[config.mk]
export PLATFORM = asap7
export DESIGN_NAME = piece_bag_gen
export DESIGN_NICKNAME = d
export VERILOG_FILES = /design/src/rtl/piece_bag_gen.sv
export SDC_FILE = /design/constraint.sdc
export NUM_CORES = 1
export LEC_CHECK = 0
export BUFFER_PORTS_ARGS = -buffer_cell BUFx2_ASAP7_75t_R
export CAP_MARGIN = 30
export CORE_UTILIZATION = 45
export CORNER = WC
export CTS_BUF_LIST = BUFx4_ASAP7_75t_R BUFx8_ASAP7_75t_R BUFx16f_ASAP7_75t_R
export DETAILED_ROUTE_END_ITERATION = 16
export HOLD_SLACK_MARGIN = 6.0
export PLACE_DENSITY = 0.65
export SLEW_MARGIN = 20
export SYNTH_ARGS = -nofsm -noshare
export SYNTH_HDL_FRONTEND = slang
export SYNTH_SLANG_ARGS = --single-unit
[constraint.sdc]
# times in ps, capacitances in fF
create_clock -name clk -period 588 [get_ports clk]
set_input_delay 29.4 -clock clk [delete_from_list [all_inputs] [get_ports clk]]
set_output_delay 29.4 -clock clk [all_outputs]
set_load 2 [all_outputs]
[src/rtl/piece_bag_gen.sv]
// Piece generator: Galois LFSR feeding a short FIFO of piece codes, with an
// optional "bag" mode that blocks repeats until every code has been dealt.
// Ports:
//   clk          system clock, all state on rising edge
//   restart_n    asynchronous active-low reset
//   seed_load    synchronous reseed + queue/bag flush (overrides next_req)
//   seed         reseed value (0 is replaced by 1)
//   mode         0 = uniform random, 1 = bag
//   next_req     consume current piece (ignored while piece_valid = 0)
//   piece_out    current piece code (3'b111 when empty)
//   piece_valid  piece_out holds a valid piece
//   preview      slot k in bits [3k+2:3k], k=0 is next after piece_out
//   queue_count  occupied queue entries
module piece_bag_gen #(
  parameter int unsigned       LFSR_W        = 16,
  parameter logic [LFSR_W-1:0] TAPS          = LFSR_W'(16'hB400),
  parameter logic [LFSR_W-1:0] SEED_DEFAULT  = LFSR_W'(16'hACE1),
  parameter int unsigned       NUM_PIECES    = 7,
  parameter int unsigned       PREVIEW_DEPTH = 3
) (
  input  logic                               clk,
  input  logic                               restart_n,
  input  logic                               seed_load,
  input  logic [LFSR_W-1:0]                  seed,
  input  logic                               mode,
  input  logic                               next_req,
  output logic [2:0]                         piece_out,
  output logic                               piece_valid,
  output logic [3*PREVIEW_DEPTH-1:0]         preview,
  output logic [$clog2(PREVIEW_DEPTH+2)-1:0] queue_count
);

  localparam int unsigned QDEPTH = PREVIEW_DEPTH + 1;
  localparam int unsigned CNT_W  = $clog2(QDEPTH + 1);

  // Bag is kept 8 wide so any 3-bit candidate indexes it; only the low
  // NUM_PIECES bits can ever be set.
  localparam logic [7:0] BAG_FULL = 8'((32'd1 << NUM_PIECES) - 32'd1);
  localparam logic [LFSR_W-1:0] SEED_RST =
    (SEED_DEFAULT == '0) ? LFSR_W'(1) : SEED_DEFAULT;
  localparam logic [2:0] EMPTY = 3'b111;

  logic [LFSR_W-1:0] lfsr_q, lfsr_d;
  logic [CNT_W-1:0]  cnt_q, cnt_d;
  logic              valid_q, valid_d;
  logic [7:0]        bag_q, bag_d;
  logic [2:0]        q_q [QDEPTH];
  logic [2:0]        q_d [QDEPTH];

  logic [2:0]        cand;
  logic [LFSR_W-1:0] lfsr_step;
  logic [7:0]        bag_set;
  logic [CNT_W-1:0]  wr_idx;
  logic              push;
  logic              pop;

  // State registers; unoccupied queue entries always hold EMPTY so the
  // outputs can be wired straight from the registers.
  always_ff @(posedge clk or negedge restart_n) begin
    if (!restart_n) begin
      lfsr_q  <= SEED_RST;
      cnt_q   <= '0;
      valid_q <= 1'b0;
      bag_q   <= '0;
      for (int i = 0; i < int'(QDEPTH); i++) q_q[i] <= EMPTY;
    end else begin
      lfsr_q  <= lfsr_d;
      cnt_q   <= cnt_d;
      valid_q <= valid_d;
      bag_q   <= bag_d;
      for (int i = 0; i < int'(QDEPTH); i++) q_q[i] <= q_d[i];
    end
  end

  // Candidate selection, push/pop decision and next-state computation.
  always_comb begin
    lfsr_d    = lfsr_q;
    cnt_d     = cnt_q;
    valid_d   = valid_q;
    bag_d     = bag_q;
    q_d       = q_q;
    cand      = lfsr_q[2:0];
    lfsr_step = lfsr_q[0] ? ((lfsr_q >> 1) ^ TAPS) : (lfsr_q >> 1);
    bag_set   = bag_q | (8'd1 << cand);
    push      = 1'b0;
    pop       = 1'b0;
    wr_idx    = cnt_q;

    if (seed_load) begin
      lfsr_d  = (seed == '0) ? LFSR_W'(1) : seed;
      cnt_d   = '0;
      valid_d = 1'b0;
      bag_d   = '0;
      for (int i = 0; i < int'(QDEPTH); i++) q_d[i] = EMPTY;
    end else begin
      // Guard keeps the LFSR out of the all-zero lock-up state for any TAPS.
      lfsr_d = (lfsr_step == '0) ? LFSR_W'(1) : lfsr_step;
      // Eligibility uses the pre-pop count, so a full queue never pushes.
      push = (cnt_q < CNT_W'(QDEPTH)) && (32'(cand) < NUM_PIECES) &&
             (!mode || !bag_q[cand]);
      pop  = next_req && valid_q;

      if (pop) begin
        for (int i = 0; i < int'(QDEPTH) - 1; i++) q_d[i] = q_q[i+1];
        q_d[QDEPTH-1] = EMPTY;
      end

      if (push) begin
        wr_idx = pop ? (cnt_q - CNT_W'(1)) : cnt_q;
        for (int i = 0; i < int'(QDEPTH); i++) begin
          if (CNT_W'(i) == wr_idx) q_d[i] = cand;
        end
        if (mode) begin
          bag_d = ((bag_set & BAG_FULL) == BAG_FULL) ? 8'd0 : bag_set;
        end
      end

      if (push && !pop)      cnt_d = cnt_q + CNT_W'(1);
      else if (pop && !push) cnt_d = cnt_q - CNT_W'(1);
      valid_d = (cnt_d != '0);
    end
  end

  // Outputs are direct register taps.
  always_comb begin
    piece_out   = q_q[0];
    piece_valid = valid_q;
    queue_count = cnt_q;
    for (int k = 0; k < int'(PREVIEW_DEPTH); k++) preview[3*k +: 3] = q_q[k+1];
  end

endmodule

==> results.sh, run 1 <==
export IMPL_place_congestion=0.564
export IMPL_layout_min_cycle_time_ps=530
export IMPL_fp_dieArea_um2=122
export IMPL_slew_viol_final=0
export IMPL_crit_type="register to register"
export IMPL_leakage_nw=420
export IMPL_cts_sinks=40
export IMPL_ys_seq_area_share_pct=41.1
export IMPL_synth_area_um2=36.9
export IMPL_crit_slowest_cell="DFFASRHQNx1"
export IMPL_setup_viol=0
export IMPL_num_vias=2905
export IMPL_tns_ps=0
export IMPL_syn_inst=274
export IMPL_worst_pin_slew_ps=195
export IMPL_cpPeakStageDelay_ps=165
export IMPL_utilization_pct=55.2
export IMPL_min_path_type="input pin to async pin"
export IMPL_ys_warn_count=1
export IMPL_core_area_um2=80.4
export IMPL_maxCapViolCount=0
export IMPL_cts_tree="built"
export IMPL_final_hold_violation_count=0
export IMPL_crit_chain="NOR2x2 -> AO21x1 -> OR3x1 -> AO21x1 -> BUFx2 -> OR5x1 -> AND2x2"
export IMPL_start_kind="register"
export IMPL_synth_cell_types=35
export IMPL_design_area_um2=44.4
export IMPL_start_util_pct=45.9
export IMPL_drc=0
export IMPL_drt_initial_drc_count=134
export IMPL_grt_usage_pct=7.87
export IMPL_clk_path_buf_depth=2
export IMPL_grt_pass1_wl_um=1260
export IMPL_first_global_vias=2698
export IMPL_synth_seq_cells=40
export IMPL_clock_latency_ps=82
export IMPL_regArea_um2=15.2
export IMPL_avgViaCountPerCell=6.63
export IMPL_post_dp_cell_area_um2=41.4
export IMPL_cp_num_buf_inv=1
export IMPL_finClkSkew_ps=5.57
export IMPL_ant_nets=0
export IMPL_cp_max_fo=19
export IMPL_crit_required_ps=666
export IMPL_io_pin_count=37
export IMPL_status="finished clean"
export IMPL_rsz0062_at_grt="no"
export IMPL_multi_input_area_um2=17.7
export IMPL_crit_family="simple AND/OR/NAND/NOR gates"
export IMPL_synthAdderAreaFrac_pct=0
export IMPL_h_tree_depth=2
export IMPL_dr_pass1_iters=2
export IMPL_yosys_area_share_xor_xnor_pct=1.74
export IMPL_crit_top_cell="AO21x1"
export IMPL_postCtsSetupBuffers=0
export IMPL_nNetsFinal=392
export IMPL_clk_pin_slew_ps=39
export IMPL_grt_remaining_overflow=0
export IMPL_yosys_area_share_simple_pct=23.1
export IMPL_max_freq_mhz=1890
export IMPL_power_density_nw_per_um2=4410
export IMPL_critPathArrivalTime_ps=608
export IMPL_drive_gt1_share_pct=36.6
export IMPL_fp_dieW_um=11.1
export IMPL_reg2regPathDepth=7
export IMPL_synth_compound_area_share_pct=23.0
export IMPL_synth_comb_area_leader="simple AND/OR/NAND/NOR gates"
export IMPL_crit_cells=7
export IMPL_die_h_um=11.1
export IMPL_fill_cells=465
export IMPL_clockRootBuffer="BUFx4"
export IMPL_postRouteWirelength_um=762
export IMPL_numCtsBuffers=5
export IMPL_grt_start_max_net_pins=35
export IMPL_hold_slack_ps=9.55
export IMPL_maxSlewHeadroom_pct=39.1
export IMPL_hpwl_um=540
export IMPL_avgSynthCellArea_um2=0.135
export IMPL_post_drt_wl_per_cell_um=1.74
export IMPL_ir_worst_vdd_mv=1.03
export IMPL_portBuffers=36
export IMPL_area_growth_pct=20.2
export IMPL_diodes=0
export IMPL_cts_resized=0
export IMPL_endpoint_kind="register"
export IMPL_post_route_period_util_pct=90.1
export IMPL_rows=33
[power breakdown]
group	internal [mW]	total (mW)	switching [mW]
clock	0.0137	0.0359	0.0222
sequential	0.0637	0.0713	0.00758
combinational	0.0396	0.0885	0.0486
total	0.117	0.196	0.0784
[final timing paths]
check                                    startpoint                  endpoint  slack, ps
worst max-delay path            lfsr_q[1]$_DFF_PN0_      preview[4]$_DFF_PN1_         58
worst min-delay path                      restart_n      preview[5]$_DFF_PN1_         10
worst max register to register  lfsr_q[1]$_DFF_PN0_      preview[4]$_DFF_PN1_         58
worst min register to register  lfsr_q[6]$_DFF_PN1_       lfsr_q[5]$_DFF_PN1_         97
max in group asynchronous                 restart_n       lfsr_q[0]$_DFF_PN1_        430
min in group clk                          seed_load  queue_count[2]$_DFF_PN0_         15
[routing by layer]
metal	wire length (um)	global-route usage (%)	vias to the layer above
M1	-	-	1108
M2	281	17.5	1590
M3	393	16.6	186
M4	71	2.27	21
M5	16	1.95	0
M6	0	0	0
M7	0	0	-
[tightest hold or removal path, delay by kind of cell]
kind | cells | cell delay, ps
buffers and inverters | 3 | 98
[sequential cells by signal (all words and copies together), names as in the netlist]
| name | flops |
|---|---|
| piece_out | 3 |
| bag_q | 8 |
| preview | 9 |
| piece_valid | 1 |
| lfsr_q | 16 |
| queue_count | 3 |
[cells in the final DEF, fill, tap and decap left out, drive strengths merged, types with 10 or more instances in the layout]
master     Yosys  routed
OR4           10      10
NAND2         16      16
DFFASRHQN     40      40
BUF           26      82
AND2          15      15
INV           34      37
OA21          18      18
OR3           17      17
TIEHI          1      40
AO21          37      37
[stage by stage]
step	power, mW	instances	worst slack, ps
after floorplan	0.147	313	108
after detailed placement	0.158	400	67.3
after CTS	0.196	438	61.3
after global placement	0.158	400	75.0
final	0.196	438	58.2
after global routing	0.203	438	41.3
[logic make-up after synthesis]
group | after synthesis
AOI/OAI and AO/OA | 79
xor gates and xnor gates | 4
buffers and inverters | 60
DFF | 40
other | 1
and+or+nand+nor | 90
[cells in the mapped netlist (all sizes together)]
master / number / area (um2)
DFFASRHQN: 40 / 15.2
AO21: 37 / 3.28
INV: 34 / 1.50
BUF: 26 / 2.54
OA21: 18 / 1.84
OR3: 17 / 1.49
NAND2: 16 / 1.40
AND2: 15 / 1.31
OR4: 10 / 1.02
AO221: 8 / 1.17
AO32: 8 / 0.933
NOR2: 8 / 0.758
AND3: 7 / 0.612
OR5: 6 / 0.700
AND4: 4 / 0.423
AOI21: 3 / 0.350
OR2: 3 / 0.262
XOR2: 3 / 0.481
AND5: 2 / 0.233
OA211: 2 / 0.233
AO211: 1 / 0.233
AO31: 1 / 0.233
NAND3: 1 / 0.160
NOR3: 1 / 0.160
OA31: 1 / 0.219
TIEHI: 1 / 0.0437
XNOR2: 1 / 0.160
[timing repair]
item / in CTS / in global routing
hold buffers: 30 / 0
endpoints found under the setup margin: 0 / 0
hold endpoints to repair: 37 / 0
[layout make-up]
cell class              instances  share of cell area, %
multi-input cells             173                   39.8
clock buffers                   5                   1.15
well taps                      66                   4.34
repair buffers                 77                   12.7
inverters                      34                   3.39
clock inverters                 3                  0.493
flip-flops and latches         40                   34.2
tie cells                      40                   3.94
Note: power is estimated with default switching activity, not from simulation.
==> run 2, diff against run 1 <==
--- a/config.mk
+++ b/config.mk
@@ -12,7 +12,7 @@
 export CTS_BUF_LIST = BUFx4_ASAP7_75t_R BUFx8_ASAP7_75t_R BUFx16f_ASAP7_75t_R
 export DETAILED_ROUTE_END_ITERATION = 16
 export HOLD_SLACK_MARGIN = 6.0
-export PLACE_DENSITY = 0.65
+export PLACE_DENSITY = 0.71
 export SLEW_MARGIN = 20
 export SYNTH_ARGS = -nofsm -noshare
 export SYNTH_HDL_FRONTEND = slang
==> run 2 against run 1 <==
Against the previous run: setup slack improved by 3.5 ps; clock skew is 0.17 ps lower; global-route usage grew 0.081 points; sequential share of layout area rose by 0.090 points; clock power down 1%; critical path type unchanged; critical endpoint is now preview[5]$_DFF_PN1_.
==> results.sh, run 2 (synthesis results as in run 1) <==
export IMPL_status="finished clean"
export IMPL_final_hold_violation_count=0
export IMPL_numCtsBuffers=5
export IMPL_maxCapViolCount=0
export IMPL_clock_latency_ps=82
export IMPL_layout_min_cycle_time_ps=526
export IMPL_rsz0062_at_grt="no"
export IMPL_post_route_period_util_pct=89.5
export IMPL_layout_common_cells="BUFx2 (74), DFFASRHQNx1 (40), TIEHIx1 (40)"
export IMPL_largest_register_ffs=16
export IMPL_tns_ps=0
export IMPL_maxSlewHeadroom_pct=40.3
export IMPL_crit_required_ps=666
export IMPL_fp_dieArea_um2=122
export IMPL_crit_chain="NOR2x2 -> AO21x1 -> OR3x1 -> AO21x1 -> BUFx2 -> OR5x1 -> AND2x2"
export IMPL_clk_pin_slew_ps=35
export IMPL_grt_start_max_net_pins=35
export IMPL_start_util_pct=45.9
export IMPL_diodes=0
export IMPL_min_path_type="input pin to async pin"
export IMPL_leakage_nw=419
export IMPL_first_global_vias=2722
export IMPL_crit_top_cell="AO21x1"
export IMPL_cts_resized=0
export IMPL_drive_gt1_share_pct=36.2
export IMPL_setup_viol=0
export IMPL_fp_dieW_um=11.1
export IMPL_cpPeakStageDelay_ps=163
export IMPL_grt_remaining_overflow=0
export IMPL_io_pin_count=37
export IMPL_fin_ws_ps=61.7
export IMPL_portBuffers=36
export IMPL_start_kind="register"
export IMPL_m4_length_um=72
export IMPL_nNetsFinal=390
export IMPL_num_vias=2900
export IMPL_cts_tree="built"
export IMPL_cp_max_fo=19
export IMPL_power_density_nw_per_um2=4390
export IMPL_h_tree_depth=2
export IMPL_crit_slowest_cell="DFFASRHQNx1"
export IMPL_crit_type="register to register"
export IMPL_cts_sinks=40
export IMPL_grt_pass1_wl_um=1260
export IMPL_postRouteWirelength_um=770
export IMPL_ant_nets=0
export IMPL_wl_m3_um=402
export IMPL_place_congestion=0.568
export IMPL_worst_pin_slew_ps=191
export IMPL_hpwl_um=538
export IMPL_core_area_um2=80.4
export IMPL_post_drt_wl_per_cell_um=1.77
export IMPL_drt_initial_drc_count=74
export IMPL_slew_viol_final=0
export IMPL_ir_worst_vdd_mv=1.22
export IMPL_die_h_um=11.1
export IMPL_finClkSkew_ps=5.40
export IMPL_power_mw=0.194
export IMPL_wirelength_m2_um=276
export IMPL_grt_usage_pct=7.95
export IMPL_regMostFlops="lfsr_q"
export IMPL_drc=0
export IMPL_clockRootBuffer="BUFx4"
export IMPL_dp_slack_ps=70.4
export IMPL_endpoint_kind="register"
export IMPL_hold_slack_ps=7.29
export IMPL_area_growth_pct=19.9
export IMPL_dr_pass1_iters=4
export IMPL_critPathArrivalTime_ps=604
export IMPL_avgViaCountPerCell=6.65
export IMPL_rows=33
export IMPL_final_common_cell="BUFx2"
export IMPL_clk_path_buf_depth=2
export IMPL_max_freq_mhz=1900
-- run 2: changes by cell type in the layout (fill, tap and decap cells not counted) --
cell / delta
BUFx3: -1
BUFx2: -2
BUFx5: +1
-- run 2: path summary, 6_finish.rpt --
check                           cells after the start  slack (ps)              endpoint                 from
max in group asynchronous                           4         440  preview[4]$_DFF_PN1_            restart_n
worst min register to register                      2         100   lfsr_q[4]$_DFF_PN0_  lfsr_q[5]$_DFF_PN1_
worst max-delay path                                7          62  preview[5]$_DFF_PN1_  lfsr_q[1]$_DFF_PN0_
worst min-delay path                                3           7   lfsr_q[1]$_DFF_PN0_            restart_n
worst max register to register                      7          62  preview[5]$_DFF_PN1_  lfsr_q[1]$_DFF_PN0_
min in group clk                                    3          16  bag_q[6]$_DFFE_PN0P_                 mode
-- run 2: routing by layer --
layer  track usage (%)  share of wire, %
M6                   0                 0
M4                2.20               9.4
M2                17.1                36
M7                   0                 0
M3                17.4                52
M5                1.84               2.5
-- run 2: through the flow --
step	cell area, um2	util, %	std cells
floorplan	38.6	-	313
global placement	41.3	51.4	398
detailed placement	41.3	51.4	398
CTS	44.2	55.1	436
global route	44.2	55.1	436
finish	44.2	55.1	436
-- run 2: what timing repair did --
action | CTS | global route
hold buffers | 30 | 0
endpoints found under the hold margin | 33 | 0
setup buffers | 0 | 0
-- run 2: area by class of cell --
type	count	area [um2]
inverters	34	1.50
flip-flops and latches	40	15.2
multi-input cells	173	17.7
tie cells	40	1.75
clock buffers	5	0.510
well taps	66	1.92
fillers	457	36.1
clock inverters	3	0.219
repair buffers	75	5.51
-- run 2: critical path, delay by kind of cell (launching register included) --
family | cells | cell delay (ps)
AO/OA/AOI/OAI | 2 | 78
buffers and inverters | 1 | 60
flip-flops | 1 | 163
AND/OR/NAND/NOR | 4 | 218
-- run 2: report_power, final --
part	switching (mW)	internal, mW
Combinational	0.0468	0.0391
Sequential	0.00899	0.0637
Clock	0.0217	0.0136
Total	0.0776	0.116
==> run 3, diff against run 2 <==
==> constraint.sdc (replaced) <==
# times in ps, capacitances in fF
create_clock -name clk -period 680 [get_ports clk]
set_input_delay 34 -clock clk [delete_from_list [all_inputs] [get_ports clk]]
set_output_delay 34 -clock clk [all_outputs]
set_load 2 [all_outputs]
==> run 3 against run 2 <==
Against the previous run: core utilization decreased by 1.9 points; clock power decreased by 26%; final cell count shrank 4.6%; flip-flop and latch count unchanged.
==> results.sh, run 3 (synthesis results as in run 1) <==
export IMPL_combPwrFrac_pct=45.1
export IMPL_h_tree_depth=2
export IMPL_crit_required_ps=730
export IMPL_postCtsSetupBuffers=0
export IMPL_rsz0062_at_grt="no"
export IMPL_switching_share_pct=39.2
export IMPL_setup_viol=0
export IMPL_first_global_vias=2607
export IMPL_cts_tree="built"
export IMPL_maxSlewHeadroom_pct=27.8
export IMPL_post_drt_wl_per_cell_um=1.76
export IMPL_clockRootBuffer="BUFx4"
export IMPL_status="finished clean"
export IMPL_p_sw_mw=0.0636
export IMPL_grt_remaining_overflow=0
export IMPL_dp_cells=396
export IMPL_worst_pin_slew_ps=231
export IMPL_rrSetupSlack_ps=111
export IMPL_num_vias=2848
export IMPL_hold_slack_ps=7.90
export IMPL_critPathArrivalTime_ps=618
export IMPL_diodes=0
export IMPL_slew_viol_final=0
export IMPL_largest_register_ffs=16
export IMPL_fill_cells=452
export IMPL_tns_ps=0
export IMPL_clk_path_buf_depth=2
export IMPL_place_congestion=0.568
export IMPL_io_pin_count=37
export IMPL_rows=33
export IMPL_final_hold_violation_count=0
export IMPL_ir_worst_vdd_mv=1.03
export IMPL_endpoint_kind="register"
export IMPL_p_int_mw=0.0982
export IMPL_min_path_type="input pin to register"
export IMPL_nNetsFinal=373
export IMPL_cp_max_fo=19
export IMPL_start_kind="register"
export IMPL_hpwl_um=530
export IMPL_layout_min_cycle_time_ps=569
export IMPL_instances_no_fill=416
export IMPL_grt_usage_pct=7.43
export IMPL_maxCapViolCount=0
export IMPL_final_common_cell="BUFx2"
export IMPL_p_clk_share_pct=16.2
export IMPL_core_area_um2=80.4
export IMPL_drc=0
export IMPL_dr_pass1_iters=4
export IMPL_max_freq_mhz=1760
export IMPL_clk_pin_slew_ps=34
export IMPL_area_growth_pct=15.8
export IMPL_portBuffers=36
export IMPL_die_h_um=11.1
export IMPL_layout_common_cells="BUFx2 (57), DFFASRHQNx1 (40), TIEHIx1 (40)"
export IMPL_crit_type="register to register"
export IMPL_numCtsBuffers=5
export IMPL_fp_dieArea_um2=122
export IMPL_avgViaCountPerCell=6.85
export IMPL_postRouteWirelength_um=734
export IMPL_power_density_nw_per_um2=3790
export IMPL_grt_start_max_net_pins=36
export IMPL_finClkSkew_ps=5.69
export IMPL_regMostFlops="lfsr_q"
export IMPL_seqPwrFrac_pct=38.7
export IMPL_drt_initial_drc_count=88
export IMPL_post_route_period_util_pct=83.6
export IMPL_cts_sinks=40
export IMPL_clock_latency_ps=79
export IMPL_power_mw=0.162
export IMPL_ant_nets=0
export IMPL_leakage_nw=399
export IMPL_fp_dieW_um=11.1
export IMPL_start_util_pct=45.9
export IMPL_drive_gt1_share_pct=32.6
export IMPL_grt_pass1_wl_um=1190
[run 3: cell count changes in the layout (fill, tap and decap cells not counted), sizes merged]
| cell | previous run | this run |
|---|---|---|
| BUF | 80 | 63 |
| INV | 37 | 34 |
[run 3: final timing paths]
kind,cells past startpoint,end,start
max,6,preview[5]$_DFF_PN1_,lfsr_q[1]$_DFF_PN0_
min,3,lfsr_q[15]$_DFF_PN1_,seed[15]
max reg2reg,6,preview[5]$_DFF_PN1_,lfsr_q[1]$_DFF_PN0_
min reg2reg,2,lfsr_q[5]$_DFF_PN1_,lfsr_q[6]$_DFF_PN1_
max in group asynchronous,3,preview[2]$_DFF_PN1_,restart_n
min in group asynchronous,2,lfsr_q[1]$_DFF_PN0_,restart_n
[run 3: what timing repair did]
action / CTS / global route
endpoints found under the hold margin: 25 / 0
resized for setup: 0 / 0
hold buffers: 15 / 0
[run 3: cell type report]
cell class / instances / area, um2 / area share, %
multi-input combinational: 173 / 17.7 / 41.3
sequential: 40 / 15.2 / 35.5
timing repair buffer: 58 / 4.24 / 9.92
tap: 66 / 1.92 / 4.50
tie: 40 / 1.75 / 4.09
inverter: 34 / 1.50 / 3.51
clock buffer: 5 / 0.510 / 1.19
[run 3: critical path: stages (launching register included)]
cell         delay, ps
DFFASRHQNx1        156
INVx1               77
AO31x2              44
OA31x2              48
AO21x1             110
OR5x1               72
AND2x2              30
[run 3: power groups by stage]
stage	logic (mW)	registers [mW]	clock network, mW
2_1_floorplan	0.0665	0.0603	0
3_3_place_gp	0.0709	0.0638	0
3_5_place_dp	0.0715	0.0639	0
4_1_cts	0.0728	0.0627	0.0266
5_1_grt	0.0768	0.0634	0.0282
6_report	0.0731	0.0628	0.0263
[run 3: metrics by stage]
stage / utilization, % / instance area (um2) / setup WS, ps
floorplan: - / 38.6 / 200
global placement: 51.2 / 41.1 / 134
detailed placement: 51.2 / 41.1 / 123
CTS: 53.2 / 42.7 / 116
global route: 53.2 / 42.7 / 91.6
finish: 53.2 / 42.7 / 111
[run 3: per-layer routing]
layer  share of wire [%]  GRT usage, %  vias up  routed length [um]
M7                     0             0        -                   0
M6                     0             0        0                   0
M5                   1.9          1.50        0                  14
M4                    12          2.30       19                  87
M3                    51          15.6      215                 371
M2                    36          16.7     1547                 261
M1                     -             -     1067                   -
